==> src/rtl/im_port_arb_pkg.sv <==
// Shared definitions for the two-port image-memory arbiter: FSM encoding,
// default geometry and the read-tag record carried down the rvalid pipeline.
package im_port_arb_pkg;

  localparam int IM_AW_DEF     = 20;
  localparam int IM_DW_DEF     = 24;
  localparam int MAX_BURST_DEF = 256;
  localparam int RD_STAGES     = 2;

  typedef enum logic [1:0] {
    ST_IDLE = 2'd0,
    ST_OWN0 = 2'd1,
    ST_OWN1 = 2'd2,
    ST_TURN = 2'd3
  } arb_state_t;

  typedef struct packed {
    logic vld;
    logic port;
  } rd_tag_t;

endpackage

==> src/rtl/im_rd_tag_pipe.sv <==
// Delays a {valid, port} read tag by STAGES cycles so rvalid lines up with
// the memory's read data on IM_Q.
module im_rd_tag_pipe
  import im_port_arb_pkg::*;
#(
  parameter int STAGES = RD_STAGES
) (
  input  logic    clk,
  input  logic    reset,
  input  rd_tag_t i_tag,
  output logic    o_rvalid0,
  output logic    o_rvalid1
);

  rd_tag_t r_pipe [STAGES:1];

  always_ff @(posedge clk or posedge reset) begin
    if (reset) begin
      for (int i = 1; i <= STAGES; i++) r_pipe[i] <= '0;
    end else begin
      r_pipe[1] <= i_tag;
      for (int i = 2; i <= STAGES; i++) r_pipe[i] <= r_pipe[i-1];
    end
  end

  assign o_rvalid0 = r_pipe[STAGES].vld & ~r_pipe[STAGES].port;
  assign o_rvalid1 = r_pipe[STAGES].vld &  r_pipe[STAGES].port;

endmodule

==> src/rtl/im_port_arb.sv <==
// Two-port image-memory arbiter: burst ownership with round-robin tie-break,
// forced release after MAX_BURST beats under contention, one-cycle turnaround.
module im_port_arb
  import im_port_arb_pkg::*;
#(
  parameter int MAX_BURST = MAX_BURST_DEF,
  parameter int AW        = IM_AW_DEF,
  parameter int DW        = IM_DW_DEF
) (
  input  logic          clk,
  input  logic          reset,
  input  logic          req0,
  input  logic          req1,
  input  logic          last0,
  input  logic          last1,
  input  logic          wen0,
  input  logic          wen1,
  input  logic [AW-1:0] addr0,
  input  logic [AW-1:0] addr1,
  input  logic [DW-1:0] wdata0,
  input  logic [DW-1:0] wdata1,
  output logic          gnt0,
  output logic          gnt1,
  output logic          rvalid0,
  output logic          rvalid1,
  output logic [AW-1:0] IM_A,
  output logic [DW-1:0] IM_D,
  output logic          IM_WEN
);

  localparam int            CW        = $clog2(MAX_BURST) + 1;
  localparam logic [CW-1:0] BURST_M1  = CW'(MAX_BURST - 1);
  localparam logic [CW-1:0] BURST_MAX = CW'(MAX_BURST);

  arb_state_t    r_state;
  logic          r_last_owner;
  logic [CW-1:0] r_cnt;
  logic          r_gnt0, r_gnt1;
  logic [AW-1:0] r_im_a;
  logic [DW-1:0] r_im_d;
  logic          r_im_wen;

  logic    w_acc0, w_acc1;
  logic    w_own_port, w_own_req, w_own_last, w_oth_req, w_release;
  rd_tag_t w_rd_tag;

  assign w_acc0 = req0 & r_gnt0;
  assign w_acc1 = req1 & r_gnt1;

  // Owner-relative view so both OWN states share one release rule.
  assign w_own_port = (r_state == ST_OWN1);
  assign w_own_req  = w_own_port ? req1  : req0;
  assign w_own_last = w_own_port ? last1 : last0;
  assign w_oth_req  = w_own_port ? req0  : req1;
  // The counter holds beats already taken, so BURST_M1 means this beat is number MAX_BURST.
  assign w_release  = ~w_own_req | w_own_last | ((r_cnt >= BURST_M1) & w_oth_req);

  always_ff @(posedge clk or posedge reset) begin
    if (reset) begin
      r_state      <= ST_IDLE;
      r_last_owner <= 1'b1;
      r_cnt        <= '0;
      r_gnt0       <= 1'b0;
      r_gnt1       <= 1'b0;
    end else begin
      case (r_state)
        ST_IDLE: begin
          if (req0 && (!req1 || r_last_owner)) begin
            r_state <= ST_OWN0;
            r_gnt0  <= 1'b1;
            r_cnt   <= '0;
          end else if (req1) begin
            r_state <= ST_OWN1;
            r_gnt1  <= 1'b1;
            r_cnt   <= '0;
          end
        end
        ST_OWN0, ST_OWN1: begin
          if (w_release) begin
            r_state      <= ST_TURN;
            r_gnt0       <= 1'b0;
            r_gnt1       <= 1'b0;
            r_last_owner <= w_own_port;
          end else if (r_cnt != BURST_MAX) begin
            r_cnt <= r_cnt + 1'b1;
          end
        end
        ST_TURN: r_state <= ST_IDLE;
        default: r_state <= ST_IDLE;
      endcase
    end
  end

  always_ff @(posedge clk or posedge reset) begin
    if (reset) begin
      r_im_a   <= '0;
      r_im_d   <= '0;
      r_im_wen <= 1'b1;
    end else if (w_acc0) begin
      r_im_a   <= addr0;
      r_im_d   <= wdata0;
      r_im_wen <= wen0;
    end else if (w_acc1) begin
      r_im_a   <= addr1;
      r_im_d   <= wdata1;
      r_im_wen <= wen1;
    end else begin
      r_im_wen <= 1'b1;
    end
  end

  assign w_rd_tag.vld  = (w_acc0 & wen0) | (w_acc1 & wen1);
  assign w_rd_tag.port = w_acc1;

  im_rd_tag_pipe #(.STAGES(RD_STAGES)) u_rd_tag_pipe (
    .clk      (clk),
    .reset    (reset),
    .i_tag    (w_rd_tag),
    .o_rvalid0(rvalid0),
    .o_rvalid1(rvalid1)
  );

  assign gnt0   = r_gnt0;
  assign gnt1   = r_gnt1;
  assign IM_A   = r_im_a;
  assign IM_D   = r_im_d;
  assign IM_WEN = r_im_wen;

endmodule

==> config.mk <==
export PLATFORM = ihp-sg13g2
export DESIGN_NAME = im_port_arb
export DESIGN_NICKNAME = d
export VERILOG_FILES = /design/src/rtl/im_port_arb_pkg.sv /design/src/rtl/im_rd_tag_pipe.sv /design/src/rtl/im_port_arb.sv
export SDC_FILE = /design/constraint.sdc
export NUM_CORES = 1
export LEC_CHECK = 0
export ABC_AREA = 1
export BUFFER_PORTS_ARGS = -buffer_cell sg13g2_buf_2
export CAP_MARGIN = 20
export CORE_AREA = 17 17 131 134
export DETAILED_ROUTE_END_ITERATION = 7
export DIE_AREA = 0 0 148 151
export GPL_TIMING_DRIVEN = 0
export HOLD_SLACK_MARGIN = 0.03
export PLACE_DENSITY_LB_ADDON = 0.05
export SYNTH_ARGS = -nofsm -noshare
export SYNTH_HDL_FRONTEND = slang
export SYNTH_SLANG_ARGS = --single-unit
export TNS_END_PERCENT = 30
==> constraint.sdc <==
create_clock -name clk -period 1.6 [get_ports clk]
set_clock_uncertainty 0.05 [all_clocks]
set_input_delay 0.32 -clock clk [delete_from_list [all_inputs] [get_ports clk]]
set_output_delay 0.32 -clock clk [all_outputs]
set_load 0.03 [all_outputs]
* Yosys cells after proc, flatten, opt, wreduce, memory -nomap -nowiden
Cells that the tools add are included.
** Word-level totals
- Output and inout port bits :: 49
- Input port bits :: 96
- Flip-flop bits (word level) :: 63
** Operators by class
- Magnitude comparators :: 1
- $add $sub $neg :: 1
- Muxes and demuxes :: 24
- Equality and inequality tests :: 11
- Reductions and logical operators :: 12
- Bitwise logic cells :: 12
** Operator list (count)
- $mux 24 :: 2
- $mux 20 :: 2
- $mux 9 :: 4
- $pmux 9 s2 :: 1
- $ne 2x2->1 const B :: 6
- $add 9x1->9 const B :: 1
- $ge 9x8->1 const B :: 1
- $mux 1 :: 9
- $ne 9x9->1 const B :: 1
- $reduce_and 4->1 :: 2
- $and 1x1->1 :: 7
- $mux 2 :: 3
- $pmux 2 s3 :: 1
- $eq 2x2->1 const B :: 2
- $pmux 1 s2 :: 2
- $reduce_and 2->1 :: 2
- $reduce_bool 2->1 :: 2
- $ne 3x3->1 const B :: 1
- $or 1x1->1 :: 3
- $reduce_and 3->1 :: 1
- $eq 2x1->1 const B :: 1
- $logic_not 2->1 :: 1
- $not 1->1 :: 2
- $reduce_or 2->1 :: 1
- other kinds (3) :: 3

* Depth between registers and ports, before layout
Gate-level depths: netlist of run 1.
- Word-level depth :: 7
- Mapped depth :: 10

* By module
Synthesis of run 1 repeated with hierarchy kept, for this count alone.
** Second synthesis, totals
- Cells, all modules :: 379
- Area total of the unflattened synthesis :: 5729.9 um^2
** Modules (own cells, without submodules)
- im_port_arb :: area an instance 5492.2 um^2, cells an instance 370, times used 1
- im_rd_tag_pipe :: area an instance 237.7 um^2, cells an instance 9, times used 1

* Worst setup path after synthesis of run 1
No wires, ideal clock.
- Kind :: reg2reg
- From :: register r_cnt[0]
- To :: register r_gnt0 (netlist: gnt0)
- Period minus slack after synthesis :: 1.211 ns
- Path buffers :: 1
- Library setup time :: 0.119 ns
- Stages on the path, launching flop included :: 10
- Setup slack :: 0.389 ns
- Arrival :: 1.042 ns
- Cells stage by stage :: dfrbpq_1 -> nand3_1 -> nor3_2 -> nand4_1 -> nand2_2 -> nand2_2 -> nand2_2 -> nand2_2 -> buf_4 -> a21o_1
** On the way
- Cells in the longest elaborated chain, start to end :: 5
** RTL lines
- start, declared :: RTL line im_port_arb.sv:37 : logic [CW-1:0] r_cnt;
- start signal, assigned :: RTL line im_port_arb.sv:85 : r_cnt <= r_cnt + 1'b1;
- $ge 9x8->1 :: RTL line im_port_arb.sv:56 : assign w_release = ~w_own_req | w_own_last | ((r_cnt >= BURST_M1) & w_oth_req);
- $and 1x1->1 :: RTL line im_port_arb.sv:56
- $or 1x1->1 :: RTL line im_port_arb.sv:56
- $ne 2x2->1 (no line)
- $reduce_and 3->1 (no line)
- end signal, assigned :: RTL line im_port_arb.sv:63 : r_gnt0 <= 1'b0;
- end signal, assigned :: RTL line im_port_arb.sv:70 : r_gnt0 <= 1'b1;
- end signal, assigned :: RTL line im_port_arb.sv:81 : r_gnt0 <= 1'b0;
- end, declared :: RTL line im_port_arb.sv:38 : logic r_gnt0, r_gnt1;
Every way passes these cells.
A chain may end at the register's enable or synchronous reset.

* Worst setup path in the final report of run 1
- From :: register r_cnt[0]
- To :: register r_cnt[5]
** On the way
- Cells in the longest elaborated chain, start to end :: 5
** RTL lines (RTL line)
- $ge 9x8->1 :: im_port_arb.sv:56
- $and 1x1->1 :: im_port_arb.sv:56
- $or 1x1->1 :: im_port_arb.sv:56
- $ne 2x2->1 (no line)
- $reduce_and 4->1 (no line)
Parallel ways exist; a longest one is shown, timed or not. The select of a mux whose other input is x is not followed.

==> impl_metrics.json, run 1 <==
{
  "grt_pass1_wl_mm": 23.00,
  "avgSynthCellArea_um2": 15.15,
  "dp_hpwl_mm": 12.04,
  "clockRootBuffer": "buf_4",
  "drt_pass1_iterations": 4,
  "grt_setup_unrepaired": "yes",
  "boundaryPins": 145,
  "leakage_nw": 358.4,
  "die_w_um": 148,
  "clock_latency_ns": 0.32,
  "layout_commonest_cell": "buf_2",
  "grt_pass1_vias": 3452,
  "areaGrowthSynthToFinish_pct": 37.31,
  "grtUsageTotal": 0.09319,
  "cp_slowest_stage_delay_ns": 0.21,
  "gp_congestion": 0.5131,
  "slew_headroom": 0.9008,
  "finalHoldViolCount": 0,
  "synth_area_um2": 5710,
  "antenna_left": 0,
  "worstPathCellList": "nand3_1, nor3_2, buf_1, buf_1, buf_1, buf_1, buf_1, buf_1, buf_1, buf_1, o21ai_1, nor2_1, nand3_1, nand2_1",
  "num_rows": 30,
  "failed_checks": "fanout limit",
  "drv_slew": 0,
  "drc": 0,
  "crit_path_top_delay_cell": "dfrbpq_2",
  "finalCritPeriodShare": 0.9457,
  "core_area_um2": 12850,
  "cts_tree": "built",
  "drv_cap": 0,
  "synth_top_area_share": 0.5405,
  "clk_pin_slew_ns": 0.03,
  "cts_buffers": 17,
  "final_cell_area_um2": 7840,
  "ys_top_cells_by_area": "dfrbpq_1 54%, nand3_1 9.1%, o21ai_1 7.8%",
  "ys_ff_latch": 63,
  "hold_slack_ns": 0.1260,
  "drv_fanout": 1,
  "num_antenna_cells": 0,
  "grt_max_degree": 17,
  "p_total_mw": 6.978,
  "cts_max_level": 4,
  "syn_inst": 377,
  "ys_types": 21,
  "antenna_found_initial": 0,
  "routed_via_density": 5.606,
  "layout_min_cycle_time_ns": 1.513,
  "dpl_cell_area_um2": 7279,
  "status": "finished, violations left",
  "final_cell_mix": "154 x buf_2, 69 x buf_1, 60 x dfrbpq_1, 57 x nand3_1, 53 x nor2_1",
  "setup_viol_count_final": 0,
  "syn-num-nets": 473,
  "tap_cells": 0,
  "yosys.area.top_type": "dfrbpq_1",
  "arrival_ns": 1.67,
  "worstHoldPathType": "input pin to flop",
  "gr-total-overflow": 0,
  "tightest_slew_ns": 0.2486,
  "criticalPathCategory": "flop to flop",
  "initial_core_util": 0.4445,
  "worstSetupEndpointType": "flop",
  "critPathRequiredTime_ns": 1.75,
  "seq_area_frac_synth": 0.5405,
  "crit_top_cell": "buf_1",
  "clock-sinks": 63,
  "post-route-util": 0.6103,
  "peakVddDrop_mv": 12.19,
  "die-area_um2": 22350,
  "vias": 3330,
  "port_buffers": 144,
  "cp_max_fo": 5,
  "die_h_um": 151,
  "p_per_area_nw_per_um2": 890.0,
  "wl_mm": 15.35,
  "drtIter0Drc": 224,
  "critPathLaunchType": "flop",
  "wl_per_cell_um": 25.84,
  "layout.nets": 691,
  "layout-drive-gt1-share": 0.3131,
  "clockBufferDepth": 2,
  "yosys_warnings": 1,
  "clock.fmax_mhz": 660.9
}
==> cells in the mapped netlist <==
master and count:
nand3_1 57, a21o_1 2, nor4_1 1, buf_1 23, nor2b_1 6, inv_1 16, nand2_1 39, a21oi_1 48
nand4_1 2, nor3_1 6, buf_2 1, buf_4 1, and3_2 1, nor2_2 1, nor2_1 53, nand2_2 5
inv_4 1, and2_1 1, dfrbpq_1 63, nor3_2 1, o21ai_1 49
==> layer usage <==
layer / wire length [um] / part of all wire / GRT usage
Metal5: 19 / 0.0012 / 0
Metal4: 380 / 0.025 / 0
Metal3: 6918 / 0.45 / 0.1468
Metal2: 8028 / 0.52 / 0.2373
==> where the power goes <==
part	switching [mW]	internal, mW	total, mW
Clock	0.434	0.752	1.19
Combinational	1.58	0.897	2.48
Sequential	0.228	3.08	3.31
Total	2.25	4.73	6.98
==> cell families (layout without fill, tap and decap cells) <==
kind of cell / after synthesis / after routing / share of synthesized area
DFF: 63 / 63 / 0.5405
AOI/OAI and AO/OA: 99 / 99 / 0.1586
and+or+nand+nor: 173 / 173 / 0.2504
buffers and inverters: 42 / 259 / 0.05052
==> cell type report <==
| class | count | area [um2] |
|---|---|---|
| multi-input cells | 272 | 2339 |
| inverters | 17 | 99.79 |
| flip-flops and latches | 63 | 3092 |
| clock inverters | 1 | 5.443 |
| clock buffers | 17 | 391.9 |
| repair buffers | 199 | 1722 |
| fillers | 729 | 5006 |
| plain buffers | 25 | 190.5 |
==> per-stage QoR <==
step / std cells / setup WS [ns] / setup TNS [ns]
floorplan: 377 / 0.3888 / 0
global placement: 521 / 0.1130 / 0
detailed placement: 557 / -0.1731 / -4.836
CTS: 575 / 0.006363 / 0
global route: 594 / -0.05625 / -0.05625
finish: 594 / 0.08692 / 0
==> worst paths after layout <==
| path | endpoint | slack (ns) | depth (start not counted) | start |
|---|---|---|---|---|
| max | r_cnt[5] | 0.09 | 14 | r_cnt[0] |
| min | u_rd_tag_pipe.r_pipe[1] | 0.13 | 3 | wen0 |
| max reg2reg | r_cnt[5] | 0.09 | 14 | r_cnt[0] |
| min reg2reg | u_rd_tag_pipe.r_pipe[3] | 0.14 | 0 | u_rd_tag_pipe.r_pipe[1] |
| max in group asynchronous | IM_A[7] | 0.56 | 5 | reset |
| min in group asynchronous | IM_D[21] | 0.35 | 3 | reset |
==> registers in the layout (all words and copies together), names as in the netlist <==
register / flops
IM_A: 20
IM_D: 24
IM_WEN: 1
gnt0: 1
gnt1: 1
r_cnt: 9
r_last_owner: 1
r_state: 2
u_rd_tag_pipe.r_pipe: 4
==> worst max-delay path: cells and delay by family, from the launching register on <==
| family | cells | cell delay (ns) |
|---|---|---|
| buf+inv | 8 | 0.57 |
| simple gates | 5 | 0.52 |
| flops | 1 | 0.21 |
| compound gates | 1 | 0.06 |
==> repair_timing <==
action	4_1_cts	5_1_grt
pin swaps	0	5
endpoints found under the setup margin	8	41
hold buffers	0	0
cloned	0	0
setup buffers	0	19
gates resized for setup	1	11
No activity file was read; power rests on OpenSTA's default activity.
==> run 2: changes to the inputs <==
GPL_TIMING_DRIVEN = default   (was 0)
clock period = 1.3 ns   (was 1.6 ns; I/O delays follow)
==> run 2 against run 1 <==
Against the previous run: the flow still finishes with violations (fanout limit); power increased by 24%; die area unchanged; maximum frequency increased by 20%; first-iteration DRC count decreased by 28%; clock-buffer cell count unchanged.
==> impl_metrics.json, run 2 (synthesis gave the netlist of run 1 again) <==
{
  "antenna_found_initial": 0,
  "final_cell_mix": "157 x buf_2, 63 x dfrbpq_1, 58 x buf_1, 57 x nand3_1, 53 x nor2_1",
  "worstSetupEndpointType": "flop",
  "clock_latency_ns": 0.33,
  "wl_metal4_um": 192,
  "rrSetupSlack_ns": 0.04,
  "port_buffers": 144,
  "wl_mm": 14.41,
  "cp_max_fo": 5,
  "critPathLaunchType": "flop",
  "clockRootBuffer": "buf_4",
  "wl_per_cell_um": 24.42,
  "grt_setup_unrepaired": "yes",
  "drt-metal2-wl_mm": 7.589,
  "drt_pass1_iterations": 4,
  "critPathRequiredTime_ns": 1.45,
  "p_comb_frac": 0.362,
  "dr_wl_metal3_mm": 6.626,
  "min_from": "wen0",
  "areaGrowthSynthToFinish_pct": 38.39,
  "grt_max_degree": 17,
  "clock-sinks": 63,
  "grt_pass1_wl_mm": 21.72,
  "peakVddDrop_mv": 13.73,
  "drtIter0Drc": 162,
  "drc": 0,
  "num_antenna_cells": 0,
  "grtUsageTotal": 0.08793,
  "worstReg2RegStart": "r_cnt[0]",
  "clk_pin_slew_ns": 0.03,
  "largest_reg_flops": 24,
  "drv_cap": 0,
  "failed_checks": "fanout limit",
  "dp_hpwl_mm": 11.68,
  "cts_tree": "built",
  "routed_via_density": 5.531,
  "p_per_area_nw_per_um2": 1095,
  "tap_cells": 0,
  "post-place-ws_ns": 0.05781,
  "core_area_um2": 12850,
  "grt_pass1_vias": 3337,
  "clock.fmax_mhz": 794.3,
  "leakage_nw": 353.7,
  "p_seq_frac": 0.469,
  "p_clk_frac": 0.168,
  "finalCritPeriodShare": 0.9685,
  "arrival_ns": 1.41,
  "worstHoldPathType": "input pin to flop",
  "power_switching_share": 0.3197,
  "criticalPathCategory": "flop to flop",
  "die-area_um2": 22350,
  "layout.nets": 687,
  "antenna_left": 0,
  "power.switching_mw": 2.765,
  "vias": 3263,
  "reg2reg_to": "r_cnt[8]",
  "clockBufferDepth": 2,
  "ff2ff_path_depth": 11,
  "drv_fanout": 1,
  "status": "finished, violations left",
  "layout-drive-gt1-share": 0.3339,
  "drv_slew": 0,
  "hold_buffers": 0,
  "layout_commonest_cell": "buf_2",
  "boundaryPins": 145,
  "gr-total-overflow": 0,
  "gp_congestion": 0.5090,
  "slew_headroom": 0.9139,
  "die_h_um": 151,
  "cts_max_level": 4,
  "p_total_mw": 8.649,
  "fillers": 725,
  "hold_end": "u_rd_tag_pipe.r_pipe[1]",
  "num_rows": 30,
  "critical_path.startpoint": "r_cnt[0]",
  "layout_min_cycle_time_ns": 1.259,
  "p_int_mw": 5.884,
  "finalHoldViolCount": 0,
  "die_w_um": 148,
  "hold_depth": 3,
  "setup_viol_count_final": 0,
  "hold_slack_ns": 0.06805,
  "cts_buffers": 17,
  "layout_setup_ws_ns": 0.04098,
  "tightest_slew_ns": 0.2159,
  "initial_core_util": 0.4445
}
[run 2: final cells by class]
cell class              instances  area [um2]  area share
repair buffers                220        1954      0.2473
clock inverters                 1       5.443   0.0006889
flip-flops and latches         63        3086      0.3906
clock buffers                  17       391.9     0.04960
inverters                      17       99.79     0.01263
multi-input cells             272        2364      0.2992
[run 2: critical path, stage by stage, from the launching register on]
cell      delay [ns]
dfrbpq_1        0.18
nand3_1         0.16
nor3_2          0.11
nand4_1         0.15
nand2_2         0.07
nand2_2         0.06
nand2_2         0.04
nand2_2         0.07
nand2_2         0.08
buf_1           0.09
nand2_1         0.04
nand2_1         0.04
[run 2: stage by stage]
step	instances	instance area [um2]	utilization	TNS [ns]
detailed placement	567	7434	0.5787	0
global placement	567	7434	0.5787	0
global route	590	7902	0.6151	-0.4409
floorplan	377	5712	-	0
finish	590	7902	0.6151	0
CTS	585	7831	0.6096	0
[run 2: worst max path at each step]
stage,to,slack [ns],cells past startpoint
3_5_place_dp,r_cnt[1],0.06,11
5_1_grt,r_cnt[6],-0.06,11
3_3_place_gp,r_cnt[0],0.09,11
2_1_floorplan,gnt0,0.09,9
6_report,r_cnt[8],0.04,11
4_1_cts,r_cnt[1],0.05,11
[run 2: per-layer routing]
layer | part of all wire | up-vias | GRT usage
Metal5 | 0 | - | 0
Metal4 | 0.013 | 0 | 0
Metal3 | 0.46 | 40 | 0.1435
Metal2 | 0.53 | 1465 | 0.2173
Metal1 | - | 1758 | -
[run 2: power by group through the flow]
| stage | logic [mW] | clock network [mW] | registers [mW] |
|---|---|---|---|
| after floorplan | 1.17 | 0 | 4.70 |
| after CTS | 3.08 | 1.49 | 4.07 |
| after global routing | 3.44 | 1.57 | 4.13 |
| final | 3.13 | 1.45 | 4.06 |
| after global placement | 3.05 | 0 | 4.07 |
| after detailed placement | 3.07 | 0 | 4.09 |
[run 2: repair_timing]
item                                    4_1_cts  5_1_grt
gates resized for setup                       0        9
setup buffers                                 0        5
endpoints found under the setup margin        0       11
hold endpoints to repair                      0        0
==> run 3: changes to the inputs <==
CORE_AREA = 17 17 130 133   (was 17 17 131 134)
CTS_BUF_LIST = sg13g2_buf_4 sg13g2_buf_8   (was default)
DIE_AREA = 0 0 147 150   (was 0 0 148 151)
==> run 3 against run 2 <==
Against the previous run: the run still ends with fanout limit unresolved; hold slack is essentially flat; via count fell by 0.89%; sequential power about the same; worst setup slack better by 0.062 ns; power decreased by 0.38%; sequential cell count did not move; maximum frequency is 5.2% higher; first-iteration DRC count grew 4.3%; non-clock buffer count fell by 4; die area fell by 1.3%; final cell count fell by 0.68%; critical path type unchanged; highest routed layer unchanged.
==> impl_metrics.json, run 3 (synthesis gave the netlist of run 1 again) <==
{
  "crit_family": "simple AND/OR/NAND/NOR gates",
  "p_per_area_nw_per_um2": 1095,
  "setup_viol_count_final": 0,
  "failed_checks": "fanout limit",
  "power.switching_mw": 2.735,
  "clockRootBuffer": "buf_4",
  "arrival_ns": 1.36,
  "grt_setup_unrepaired": "no",
  "layout_commonest_cell": "buf_2",
  "finalCritPeriodShare": 0.9204,
  "vias": 3234,
  "initial_core_util": 0.4483,
  "status": "finished, violations left",
  "leakage_nw": 347.7,
  "worstSetupEndpointType": "flop",
  "cts_max_level": 4,
  "final_cell_area_um2": 7867,
  "drv_slew": 0,
  "grtUsageTotal": 0.08976,
  "critPathLaunchType": "flop",
  "crit_top_cell": "nand2_2",
  "seq_area_um2": 3090,
  "peakVddDrop_mv": 13.91,
  "power_switching_share": 0.3174,
  "clock-sinks": 63,
  "core_area_um2": 12740,
  "criticalPathCategory": "flop to flop",
  "clockBufferDepth": 2,
  "gp_congestion": 0.5854,
  "grt_max_degree": 17,
  "finalHoldViolCount": 0,
  "worstPathCellList": "nand3_1, nor3_2, nand4_1, nand2_2, nand2_2, nand2_2, nand2_2, buf_2, a21o_1",
  "post-cts-setup-buffers": 0,
  "port_buffers": 144,
  "tightest_slew_ns": 0.2558,
  "antenna_left": 0,
  "drt_pass1_iterations": 4,
  "p_comb_frac": 0.357,
  "path_buf_inv": 1,
  "largest_reg_flops": 24,
  "clk_pin_slew_ns": 0.03,
  "drtIter0Drc": 169,
  "drv_cap": 0,
  "gr-total-overflow": 0,
  "cts_buffers": 17,
  "clock.fmax_mhz": 835.7,
  "grt_pass1_vias": 3439,
  "cp_slowest_stage_delay_ns": 0.20,
  "routed_via_density": 5.519,
  "wl_mm": 14.19,
  "p_seq_frac": 0.474,
  "die_w_um": 147,
  "finalSetupTns_ns": 0,
  "layout_min_cycle_time_ns": 1.197,
  "fillers": 724,
  "multi_input_area_um2": 2339,
  "die-area_um2": 22050,
  "tap_cells": 0,
  "antenna_found_initial": 0,
  "wl_per_cell_um": 24.22,
  "dp_hpwl_mm": 11.59,
  "clock_latency_ns": 0.33,
  "drc": 0,
  "grt_pass1_wl_mm": 21.87,
  "drv_fanout": 1,
  "num_antenna_cells": 0,
  "slew_headroom": 0.8980,
  "final_cell_mix": "158 x buf_2, 61 x dfrbpq_1, 57 x nand3_1, 53 x nor2_1, 51 x buf_1",
  "worstHoldPathType": "input pin to flop",
  "layout-drive-gt1-share": 0.3328,
  "areaGrowthSynthToFinish_pct": 37.78,
  "crit_path_top_delay_cell": "dfrbpq_2",
  "die_h_um": 150,
  "num_rows": 30,
  "dpl_cell_area_um2": 7463,
  "boundaryPins": 145,
  "p_clk_frac": 0.169,
  "critPathRequiredTime_ns": 1.46,
  "layout.nets": 683,
  "p_int_mw": 5.882,
  "cts_tree": "built",
  "cp_max_fo": 6
}
run 3: power groups by stage:
stage	sequential, mW	combinational [mW]	clock, mW
finish	4.09	3.08	1.46
global placement	4.10	3.06	0
floorplan	4.70	1.17	0
CTS	4.08	3.10	1.49
detailed placement	4.10	3.09	0
global route	4.14	3.40	1.57
run 3: final cells by class:
| class | count | area share |
|---|---|---|
| flip-flops and latches | 63 | 0.3928 |
| multi-input cells | 272 | 0.2973 |
| repair buffers | 216 | 0.2468 |
| clock buffers | 17 | 0.04982 |
| inverters | 17 | 0.01268 |
| clock inverters | 1 | 0.0006919 |
run 3: worst paths after layout:
path                                          from                       to  slack, ns  depth (start not counted)
min reg2reg                u_rd_tag_pipe.r_pipe[1]  u_rd_tag_pipe.r_pipe[3]       0.14                          0
max                                       r_cnt[2]                     gnt0       0.10                          9
max in group asynchronous                    reset                  IM_D[8]       0.70                          4
min                                           wen0  u_rd_tag_pipe.r_pipe[1]       0.07                          3
max reg2reg                               r_cnt[2]                     gnt0       0.10                          9
min in group asynchronous                    reset                  IM_D[1]       0.14                          2
run 3: worst reg2reg max path, stage delays in order, from the launching register on:
cell and delay (ns):
dfrbpq_2 0.20, nand3_1 0.12, nor3_2 0.10, nand4_1 0.15, nand2_2 0.06, nand2_2 0.06, nand2_2 0.04, nand2_2 0.07
buf_2 0.13, a21o_1 0.11
run 3: metrics by stage:
| stage | setup WS, ns | total power, mW | hold WS (ns) | instances | util |
|---|---|---|---|---|---|
| 2_1_floorplan | 0.08882 | 5.866 | 0.1336 | 377 | - |
| 3_3_place_gp | 0.1232 | 7.160 | 0.1347 | 567 | 0.5853 |
| 3_5_place_dp | 0.002247 | 7.192 | 0.1345 | 568 | 0.5859 |
| 4_1_cts | 0.08217 | 8.675 | 0.05211 | 586 | 0.6171 |
| 5_1_grt | 0.01585 | 9.116 | 0.04922 | 586 | 0.6177 |
| 6_report | 0.1034 | 8.617 | 0.06800 | 586 | 0.6177 |
run 3: layer usage:
layer	up-vias	wire length [um]	GRT usage
Metal3	55	7054	0.1523
Metal5	-	0	0
Metal1	1750	-	-
Metal2	1429	6771	0.2142
Metal4	0	365	0
run 3: timing repair:
item,4_1_cts,5_1_grt
hold buffers,0,0
resized for setup,0,3
endpoints found under the setup margin,0,4
